## src/rtl/ysyx_22051013_fetch_redirect_ctrl_pkg.sv

```systemverilog
// Shared widths, reset PC, FSM encoding and prediction-queue entry layout
// for the fetch redirect controller.
package ysyx_22051013_fetch_redirect_ctrl_pkg;

  localparam int unsigned PC_W    = 64;
  localparam int unsigned DATA_W  = 32;
  localparam int unsigned ENTRY_W = PC_W + 1;

  localparam logic [PC_W-1:0] DEFAULT_RESET_PC = 64'h0000_0000_8000_0000;

  typedef enum logic {
    ST_RUN   = 1'b0,
    ST_FLUSH = 1'b1
  } state_t;

  typedef struct packed {
    logic [PC_W-1:0] pred_next;
    logic            pred_taken;
  } pred_entry_t;

endpackage

```

## src/rtl/ysyx_22051013_pred_fifo.sv

```systemverilog
// Synchronous FIFO of in-flight predictions; clear has priority over push/pop,
// and a pop frees a slot for a push in the same cycle when full.
module ysyx_22051013_pred_fifo
  import ysyx_22051013_fetch_redirect_ctrl_pkg::*;
#(
  parameter int unsigned DEPTH = 4
) (
  input  logic        clk,
  input  logic        rst,
  input  logic        clear,
  input  logic        push,
  input  logic        pop,
  input  pred_entry_t wdata,
  output pred_entry_t rdata,
  output logic        full,
  output logic        empty
);

  localparam int unsigned AW = $clog2(DEPTH);

  pred_entry_t      mem [DEPTH];
  logic [AW:0]      wptr_q;
  logic [AW:0]      rptr_q;
  logic             do_push;
  logic             do_pop;

  assign empty   = (wptr_q == rptr_q);
  assign full    = (wptr_q[AW] != rptr_q[AW]) && (wptr_q[AW-1:0] == rptr_q[AW-1:0]);
  assign do_pop  = pop && !empty;
  assign do_push = push && (!full || do_pop);
  assign rdata   = mem[rptr_q[AW-1:0]];

  always_ff @(posedge clk) begin
    if (do_push) begin
      mem[wptr_q[AW-1:0]] <= wdata;
    end
  end

  always_ff @(posedge clk) begin
    if (rst || clear) begin
      wptr_q <= '0;
      rptr_q <= '0;
    end else begin
      if (do_push) wptr_q <= wptr_q + (AW+1)'(1);
      if (do_pop)  rptr_q <= rptr_q + (AW+1)'(1);
    end
  end

endmodule

```

## src/rtl/ysyx_22051013_fetch_redirect_ctrl.sv

```systemverilog
// Fetch PC sequencer: follows predictor targets, checks them at resolve time
// and redirects with a fixed drain window on a misprediction.
module ysyx_22051013_fetch_redirect_ctrl
  import ysyx_22051013_fetch_redirect_ctrl_pkg::*;
#(
  parameter logic [PC_W-1:0] RESET_PC     = DEFAULT_RESET_PC,
  parameter int unsigned     DEPTH        = 4,
  parameter int unsigned     FLUSH_CYCLES = 2
) (
  input  logic              clk,
  input  logic              rst,
  output logic [PC_W-1:0]   fetch_pc_o,
  output logic              fetch_valid_o,
  input  logic              fetch_ready_i,
  input  logic [PC_W-1:0]   bpu_pc_i,
  input  logic              bpu_jump_i,
  input  logic              res_valid_i,
  input  logic [PC_W-1:0]   res_next_pc_i,
  output logic              flush_o,
  output logic              queue_full_o,
  output logic [DATA_W-1:0] res_cnt_o,
  output logic [DATA_W-1:0] mispred_cnt_o,
  output logic [DATA_W-1:0] taken_cnt_o,
  output logic              err_o
);

  localparam int unsigned FC_W = (FLUSH_CYCLES > 1) ? $clog2(FLUSH_CYCLES) : 1;

  state_t          state_q;
  state_t          state_d;
  logic [FC_W-1:0] fcnt_q;
  logic [FC_W-1:0] fcnt_d;

  pred_entry_t     head;
  pred_entry_t     push_entry;
  logic            q_full;
  logic            q_empty;
  logic            fire;
  logic            resolve;
  logic            mispredict;

  assign fetch_valid_o = (state_q == ST_RUN) && !q_full;
  assign queue_full_o  = q_full;
  assign fire          = fetch_valid_o && fetch_ready_i;
  assign resolve       = res_valid_i && !q_empty;
  assign mispredict    = resolve && (res_next_pc_i != head.pred_next);
  assign push_entry    = '{pred_next: bpu_pc_i, pred_taken: bpu_jump_i};

  ysyx_22051013_pred_fifo #(
    .DEPTH (DEPTH)
  ) u_pred_fifo (
    .clk   (clk),
    .rst   (rst),
    .clear (mispredict),
    .push  (fire && !mispredict),
    .pop   (resolve),
    .wdata (push_entry),
    .rdata (head),
    .full  (q_full),
    .empty (q_empty)
  );

  always_ff @(posedge clk) begin
    if (rst) begin
      state_q <= ST_RUN;
      fcnt_q  <= '0;
    end else begin
      state_q <= state_d;
      fcnt_q  <= fcnt_d;
    end
  end

  // Redirect opens a FLUSH_CYCLES-long window in which fetch is held off.
  always_comb begin
    state_d = state_q;
    fcnt_d  = fcnt_q;
    case (state_q)
      ST_RUN: begin
        if (mispredict) begin
          state_d = ST_FLUSH;
          fcnt_d  = FC_W'(FLUSH_CYCLES - 1);
        end
      end
      ST_FLUSH: begin
        if (fcnt_q == '0) begin
          state_d = ST_RUN;
        end else begin
          fcnt_d = fcnt_q - FC_W'(1);
        end
      end
      default: state_d = ST_RUN;
    endcase
  end

  // Redirect wins over a same-cycle fire; the discarded push never reaches the queue.
  always_ff @(posedge clk) begin
    if (rst) begin
      fetch_pc_o    <= RESET_PC;
      flush_o       <= 1'b0;
      res_cnt_o     <= '0;
      mispred_cnt_o <= '0;
      taken_cnt_o   <= '0;
      err_o         <= 1'b0;
    end else begin
      flush_o <= mispredict;
      if (mispredict) begin
        fetch_pc_o <= res_next_pc_i;
      end else if (fire) begin
        fetch_pc_o <= bpu_pc_i;
      end
      if (resolve) begin
        res_cnt_o   <= res_cnt_o + DATA_W'(1);
        taken_cnt_o <= taken_cnt_o + DATA_W'(head.pred_taken);
      end
      if (mispredict) begin
        mispred_cnt_o <= mispred_cnt_o + DATA_W'(1);
      end
      if (res_valid_i && q_empty) begin
        err_o <= 1'b1;
      end
    end
  end

endmodule

```

## config.mk

```make
export PLATFORM = ihp-sg13g2
export DESIGN_NAME = ysyx_22051013_fetch_redirect_ctrl
export DESIGN_NICKNAME = d
export VERILOG_FILES = /design/src/rtl/ysyx_22051013_fetch_redirect_ctrl_pkg.sv /design/src/rtl/ysyx_22051013_pred_fifo.sv /design/src/rtl/ysyx_22051013_fetch_redirect_ctrl.sv
export SDC_FILE = /design/constraint.sdc
export NUM_CORES = 1
export LEC_CHECK = 0
export BUFFER_PORTS_ARGS = -buffer_cell sg13g2_buf_2
export CORE_MARGIN = 20
export CORE_UTILIZATION = 60
export DETAILED_ROUTE_END_ITERATION = 12
export PLACE_DENSITY = 0.95
export SETUP_SLACK_MARGIN = 0.2
export SYNTH_ARGS = -nofsm -noshare
export SYNTH_HDL_FRONTEND = slang
export SYNTH_SLANG_ARGS = --single-unit
export TNS_END_PERCENT = 5
```

## constraint.sdc

```tcl
create_clock -name clk -period 2.9 [get_ports clk]
set_input_delay 0.58 -clock clk [delete_from_list [all_inputs] [get_ports clk]]
set_output_delay 0.58 -clock clk [all_outputs]
set_load 0.01 [all_outputs]
```

Word level (Yosys, flattened, before mapping)

Memory sizes are Yosys's and may differ from the RTL's. A register that Yosys moved wholly into a read port is not among the register bits.
Index checks and enable logic that the tools add are counted.

Add/sub/neg operators: 6
Multiply operators: 0
Div/mod/pow operators: 0
$lt $le $gt $ge: 0
Equality and inequality tests: 5
Shift operators: 0
Multiplexer cells: 12
Bitwise operators: 1
Reduce and logical (&&, ||, !) cells: 15

Operators by type and width:

| operator              | count |
|---|---|
| $mux 64               | 2 |
| $add 32x1->32 const B | 2 |
| $ne 64x64->1          | 1 |
| $add 32x1->32         | 1 |
| $logic_and 1x1->1     | 9 |
| $add 3x1->3 const B   | 2 |
| $mux 1                | 6 |
| $mux 2                | 2 |
| $pmux 1 s2            | 2 |
| $eq 3x3->1            | 1 |
| $logic_not 1->1       | 3 |
| $eq 2x2->1            | 1 |
| $logic_or 1x1->1      | 2 |
| $ne 2x2->1 const B    | 1 |
| $reduce_bool 2->1     | 1 |
| $ne 1x1->1            | 1 |
| $not 1->1             | 1 |
| $sub 1x1->1 const B   | 1 |

Register bits after elaboration: 170
Latch bits: 0
Bits in writable memories: 260
Memory bits (read-only): 0
Input port bits: 133
Word-level logic and storage cells: 50
Memories kept: 1

Memories:

| name            | depth | width | rd ports | clocked after memory_dff | write ports | line                          | text |
|---|---|---|---|---|---|---|---|
| u_pred_fifo.mem | 4     | 65    | 1        | 1                        | 1           | ysyx_22051013_pred_fifo.sv:21 | `pred_entry_t mem [DEPTH];` |

Logic depth before layout (Yosys ltp)

Gate-level depths: netlist (run 1).

Word-level depth: 9
Depth in mapped cells: 15
Depth with buffers taken out: 8

Hierarchy

Synthesis (run 1) repeated with hierarchy kept, for this count alone.

Cell total of the unflattened synthesis: 1,689
Area, all modules: 38,781.0 sq um

By module, submodules not included:

| module                            | times used | cells an instance | area an instance (sq um) | sequential area each (sq um) |
|---|---|---|---|---|
| ysyx_22051013_pred_fifo           | 1          | 681               | 21,658.5                 | 13,129.0 |
| ysyx_22051013_fetch_redirect_ctrl | 1          | 1,008             | 17,122.5                 | 8,034.2 |

Worst setup path after synthesis (run 1)

OpenSTA, ideal clock, no wires.

Path type: reg2reg
From: register (tool-made name)
To: memory u_pred_fifo.mem[3][27] (netlist name)
Setup time: 0.118 ns
Arrival time: 1.885 ns
Required time: 2.782 ns
Path slack: 0.897 ns
Cell stages (with the launch flop): 15
Clock period less this slack: 2.003 ns
Cell sequence: dfrbpq_1 > buf_16 > buf_16 > buf_16 > mux4_1 > xor2_1 > nor4_1 > nand4_1 > or4_1 > buf_4 > and2_2 > buf_8 > buf_16 > buf_16 > mux2_1

RTL lines:

| what      | line |
|---|---|
| to (decl) | ysyx_22051013_pred_fifo.sv:21 |

==> impl_metrics.toml, run 1 <==
[routing]
num_vias = 16840
routed_wl_um = 93140
viasPerCell = 6.528
firstDrtPassIters = 5
drc_errors = 0
drtIter0Drc = 1446
ant_nets = 0
wire_per_inst_um = 36.11

[logic_synthesis]
yosysTopAreaCellShare = 0.5275
netlist_instances = 1804
synth.ff_latch_count = 432
yosysWarnings = 1
synth.avg_cell_area_um2 = 22.24
synth_area_mm2 = 0.04012
synth_top_area_cell = "dfrbpq_1"
yosys-top-cells-area = "dfrbpq_1 53%, mux2_1 14%, mux4_1 5.8%"
synth_flop_cell = "dfrbpq_1"
ys_seq_area_frac = 0.5275
yosysUniqueCellTypes = 35

[floorplan]
core-area_mm2 = 0.06540
io_pins = 297
nWellTaps = 0
fp.dieW_um = 298.6
die_h_um = 298.6
dieArea_mm2 = 0.08916
start_util = 0.6135
fp-row-count = 67

[critical_path]
cp.arrival_ns = 2.93
r2r_cells = 14
reg2reg_to = "u_pred_fifo.mem[1][64]$_DFFE_PP_"
cp_common_cell = "buf_2"
crit_family = "buffers and inverters"
r2r_setup_slack_ns = 0.18
crit_type = "reg -> reg"
cp_cell_sequence = "buf_8, buf_8, mux4_1, xnor2_1, nand4_1, nor4_2, nand4_1, buf_2, nor3_2, buf_2, o21ai_1, buf_4, buf_2, mux2_1"
crit_path_start_kind = "register"
critical_path.max_fanout = 8
cp_num_buf_inv = 6
required_ns = 3.11
critPathSlowestCell = "nand4_1"
worst_path_largest_cell_delay_ns = 0.28
setup.worst_path.end = "u_pred_fifo.mem[1][64]$_DFFE_PP_"
end_kind = "register"
cp.depth = 14

[grt]
grt_overflow = 0
grt_use_metal3 = 0.1904
grt_use_total = 0.1302
grt_pass1_wl_um = 133400
antenna_found_initial = 0
grt_busiest_layer = "Metal2"
grt_max_degree = 9
grtUsagemetal4 = 0.01216
grt_pass1_vias = 16590
use_metal2 = 0.3346

[run_status]
status = "finished clean"

[placement]
port-buffer-count = 296
pre_cts_ws_ns = 0.09232
routabilityCongestion = 0.5942
dp_hpwl_um = 68970
placed_cells_incl_taps = 2506

[sta]
tightest_slew_ns = 0.4110
fin_crit_sh = 0.9389
finalMaxSlewViolations = 0
fmax_mhz = 367.3
setup_violations = 0
fin_crit_ns = 2.723
drv_fanout = 0
worst_slack_ns = 0.1773
hold_viol_final = 0
fin_skew_ns = 0.01257
rsz0062_at_grt = "true"
setup_tns_ns = 0
max_slew_margin = 0.8361

[cts]
worstSkewPairLatency_ns = 0.34
cts_inserted_buffers = 63
postCtsHoldBufs = 0
htreeDepth = 3
path_clk_slew_ns = 0.03
max-clock-path-buffers = 3
cts_tree = "built"
clock-root-buffer = "buf_8"
clock-sinks = 432

[power_and_ir_drop]
power_density_mw_per_mm2 = 383.0
max-vdd-ir-drop_uv = 5479
p_leak_nw = 1527

[cells_and_area]
area_delta_synth_final_pct = 18.41
layout-drive-gt1-share = 0.1714
fin_cells = 2579
fin_nets = 2712
n_antenna_cell = 0

[job]
maxCapViolations = 0

[min_path]
hp-class = "reg -> reg"
-- routing by layer --
metal / up-vias / routed length, um
Metal1: 7880 / -
Metal2: 8012 / 47630
Metal3: 930 / 38380
Metal4: 14 / 7085
Metal5: - / 48
-- power by group --
group | switching [mW] | internal, mW
clock network | 1.71 | 3.01
logic | 1.13 | 1.42
registers | 0.674 | 10.3
total | 3.51 | 14.7
-- layout by cell type, fill, tap and decap left out, drive strengths merged, types with 52 or more instances in the layout --
master and count:
buf 569, tiehi 432, dfrbpq 432, mux2 303, nor3 156, nor2 119
xnor2 73, and2 72, a221oi 67, mux4 61, xor2 52
-- how the worst min path moves through the flow --
stage                                to  cells past startpoint                 from  slack (ns)
floorplan           fcnt_q$_SDFFE_PP0P_                      1   state_q$_SDFF_PP0_        0.26
detailed placement  fcnt_q$_SDFFE_PP0P_                      2  fcnt_q$_SDFFE_PP0P_        0.28
CTS                 fcnt_q$_SDFFE_PP0P_                      2  fcnt_q$_SDFFE_PP0P_        0.29
finish              fcnt_q$_SDFFE_PP0P_                      2  fcnt_q$_SDFFE_PP0P_        0.29
global route        fcnt_q$_SDFFE_PP0P_                      2  fcnt_q$_SDFFE_PP0P_        0.31
global placement    fcnt_q$_SDFFE_PP0P_                      1   state_q$_SDFF_PP0_        0.27
-- logic make-up (layout without fill, tap and decap cells) --
| family | count (synthesis) | after routing | share of synthesized area |
|---|---|---|---|
| flops | 432 | 432 | 0.5275 |
| mux | 364 | 364 | 0.1950 |
| compound gates | 90 | 90 | 0.02953 |
| buf+inv | 252 | 596 | 0.08022 |
| simple gates | 540 | 540 | 0.1224 |
| other cells | 1 | 432 | 0.0001809 |
| xor+xnor | 125 | 125 | 0.04522 |
-- state kept, by name, summed over array words and instances (netlist names), named ones only --
name,cells
state_q,1
mispred_cnt_o,32
res_cnt_o,32
u_pred_fifo.mem,260
u_pred_fifo.wptr_q,3
taken_cnt_o,32
fetch_pc_o,64
u_pred_fifo.rptr_q,3
err_o,1
flush_o,1
fcnt_q,1
-- worst register-to-register path: stages (launching register included) --
cell and delay [ns]:
dfrbpq_2 0.25, buf_8 0.11, buf_8 0.10, mux4_1 0.25, xnor2_1 0.23, nand4_1 0.28
nor4_2 0.20, nand4_1 0.13, buf_2 0.13, nor3_2 0.14, buf_2 0.14, o21ai_1 0.18
buf_4 0.16, buf_2 0.14, mux2_1 0.17
-- timing repair --
action                     in CTS  in global routing
setup endpoints to repair     324                338
setup buffers                   4                  4
pin swaps                       1                  7
gates resized for setup         4                 29
-- cell usage after synthesis, drive strengths merged, types with 17 or more instances --
master  count
a221oi     67
and2       72
and4       17
buf       225
dfrbpq    432
inv        27
mux2      303
mux4       61
nand2      50
nand3      31
nand4      25
nor2      119
nor2b      32
nor3      156
xnor2      73
xor2       52
-- per-stage QoR --
step	instance area (um2)	total power [mW]	hold WS (ns)	util
floorplan	43250	12.55	0.2594	-
global placement	44540	13.11	0.2732	0.6810
detailed placement	44540	13.33	0.2796	0.6810
CTS	47330	18.09	0.2860	0.7237
global route	47510	18.63	0.3113	0.7264
finish	47510	18.20	0.2884	0.7264
-- layout make-up --
cell class,count,area (um2)
multi-input combinational,1119,15740
sequential,432,21170
inverter,27,147.0
timing repair buffer,504,4565
fill,2386,17890
tie,432,3135
clock buffer,65,2752
No activity file was read; power rests on OpenSTA's default activity.
==> run 2, diff against run 1 <==
- SETUP_SLACK_MARGIN: 0.2 -> 0.5
==> impl_metrics.toml, run 2 (synthesis gave the netlist of run 1 again) <==
[critical_path]
reg2reg_to = "u_pred_fifo.mem[1][26]$_DFFE_PP_"
worst_path_largest_cell_delay_ns = 0.29
cp_cell_sequence = "buf_1, buf_2, mux4_1, xnor2_1, nand4_1, nor4_2, nand4_1, buf_2, nor3_2, buf_2, o21ai_1, buf_4, buf_2, mux2_1"
crit_family = "buffers and inverters"
cp_num_buf_inv = 6
critical_path.max_fanout = 8
critPathSlowestCell = "dfrbpq_2"
required_ns = 3.12
end_kind = "register"
crit_path_start_kind = "register"
r2r_cells = 14
cp.arrival_ns = 2.94
r2r_setup_slack_ns = 0.19
cp_common_cell = "buf_2"
crit_type = "reg -> reg"

[routing]
viasPerCell = 6.760
drtIter0Drc = 1704
ant_nets = 0
routed_wl_um = 102800
drc_errors = 0
firstDrtPassIters = 6
wire_per_inst_um = 39.48
num_vias = 17600

[cells_and_area]
regArea_mm2 = 0.02117
final_common_cell = "tiehi"
most-common-layout-cells = "432 x tiehi, 430 x dfrbpq_1, 333 x buf_2, 303 x mux2_1, 144 x nor3_1"
multi_input_area_mm2 = 0.01580
n_antenna_cell = 0
fin_nets = 2736
layout-drive-gt1-share = 0.1890
area_delta_synth_final_pct = 20.77
fillers = 2279
largest_register_ffs = 260

[min_path]
hold_end = "fcnt_q$_SDFFE_PP0P_"
hold_start = "fcnt_q$_SDFFE_PP0P_"
hp-class = "reg -> reg"
holdPathStages = 2

[floorplan]
start_util = 0.6135
die_h_um = 298.6
dieArea_mm2 = 0.08916
core-area_mm2 = 0.06540
fp.dieW_um = 298.6
fp-row-count = 67
io_pins = 297
nWellTaps = 0

[sta]
fin_crit_sh = 0.9353
fin_skew_ns = 0.01978
tightest_slew_ns = 0.3946
drv_fanout = 0
finalMaxSlewViolations = 0
max_slew_margin = 0.8426
worst_slack_ns = 0.1876
setup_tns_ns = 0
fin_crit_ns = 2.712
fmax_mhz = 368.7
rsz0062_at_grt = "true"
setup_violations = 0
hold_viol_final = 0

[cts]
max-clock-path-buffers = 3
worstSkewPairLatency_ns = 0.35
clock-root-buffer = "buf_8"
htreeDepth = 3
cts_inserted_buffers = 63
clock-sinks = 432
cts_tree = "built"
path_clk_slew_ns = 0.03

[grt]
grt_use_total = 0.1375
grt_max_degree = 9
grt_pass1_wl_um = 140100
grt_overflow = 0
grt_pass1_vias = 17000
antenna_found_initial = 0

[power_and_ir_drop]
power_density_mw_per_mm2 = 381.8
p_leak_nw = 1501
max-vdd-ir-drop_uv = 6786

[placement]
dp_hpwl_um = 68970
pre_cts_ws_ns = 0.09232
port-buffer-count = 296
routabilityCongestion = 0.5942

[run_status]
status = "finished clean"

[job]
maxCapViolations = 0
[run 2: where the power goes]
| group | total, mW | switching (mW) | internal [mW] |
|---|---|---|---|
| clock network | 4.78 | 1.76 | 3.01 |
| logic | 2.71 | 1.23 | 1.48 |
| registers | 11.0 | 0.758 | 10.3 |
[run 2: area by class of cell]
cell class / instances / area share
Timing Repair Buffer: 528 / 0.1126
Clock buffer: 65 / 0.05680
Multi-Input combinational cell: 1119 / 0.3260
Tie cell: 432 / 0.06470
Sequential cell: 432 / 0.4368
Inverter: 27 / 0.003033
[run 2: how the worst max path moves through the flow]
stage / end / cells past startpoint
after floorplan: u_pred_fifo.mem[3][27]$_DFFE_PP_ / 14
after global placement: mispred_cnt_o[18]$_SDFFE_PP0P_ / 12
after detailed placement: fetch_pc_o[11]$_SDFFE_PP0P_ / 12
after CTS: mispred_cnt_o[5]$_SDFFE_PP0P_ / 13
after global routing: u_pred_fifo.mem[1][55]$_DFFE_PP_ / 14
final: u_pred_fifo.mem[1][26]$_DFFE_PP_ / 14
[run 2: per-layer routing]
layer	part of all wire	wire length [um]	global-route usage
Metal2	0.49	50800	0.3502
Metal3	0.39	40240	0.1952
Metal4	0.11	11580	0.02359
Metal5	0.0014	144	0
[run 2: timing repair]
action	CTS	global route
cloned	0	0
setup buffers	22	10
gates resized for setup	111	43
setup endpoints to repair	368	367
hold buffers	0	0
pin swaps	20	18
[run 2: worst register-to-register path, delay by kind of cell (launching register included)]
| family | cells | stage delay [ns] |
|---|---|---|
| buffers and inverters | 6 | 0.83 |
| AND/OR/NAND/NOR | 4 | 0.77 |
| multiplexers | 2 | 0.43 |
| flip-flops | 1 | 0.29 |
| AO/OA/AOI/OAI | 1 | 0.15 |
| XOR/XNOR | 1 | 0.13 |
[run 2: metrics by stage]
step | util | std cells | hold WS [ns] | cell area (um2) | total power, mW
floorplan | - | 2235 | 0.2594 | 43250 | 12.55
global placement | 0.6810 | 2506 | 0.2732 | 44540 | 13.11
detailed placement | 0.6810 | 2506 | 0.2796 | 44540 | 13.33
CTS | 0.7355 | 2593 | 0.2860 | 48110 | 18.16
global route | 0.7409 | 2603 | 0.3113 | 48460 | 18.89
finish | 0.7409 | 2603 | 0.2891 | 48460 | 18.50
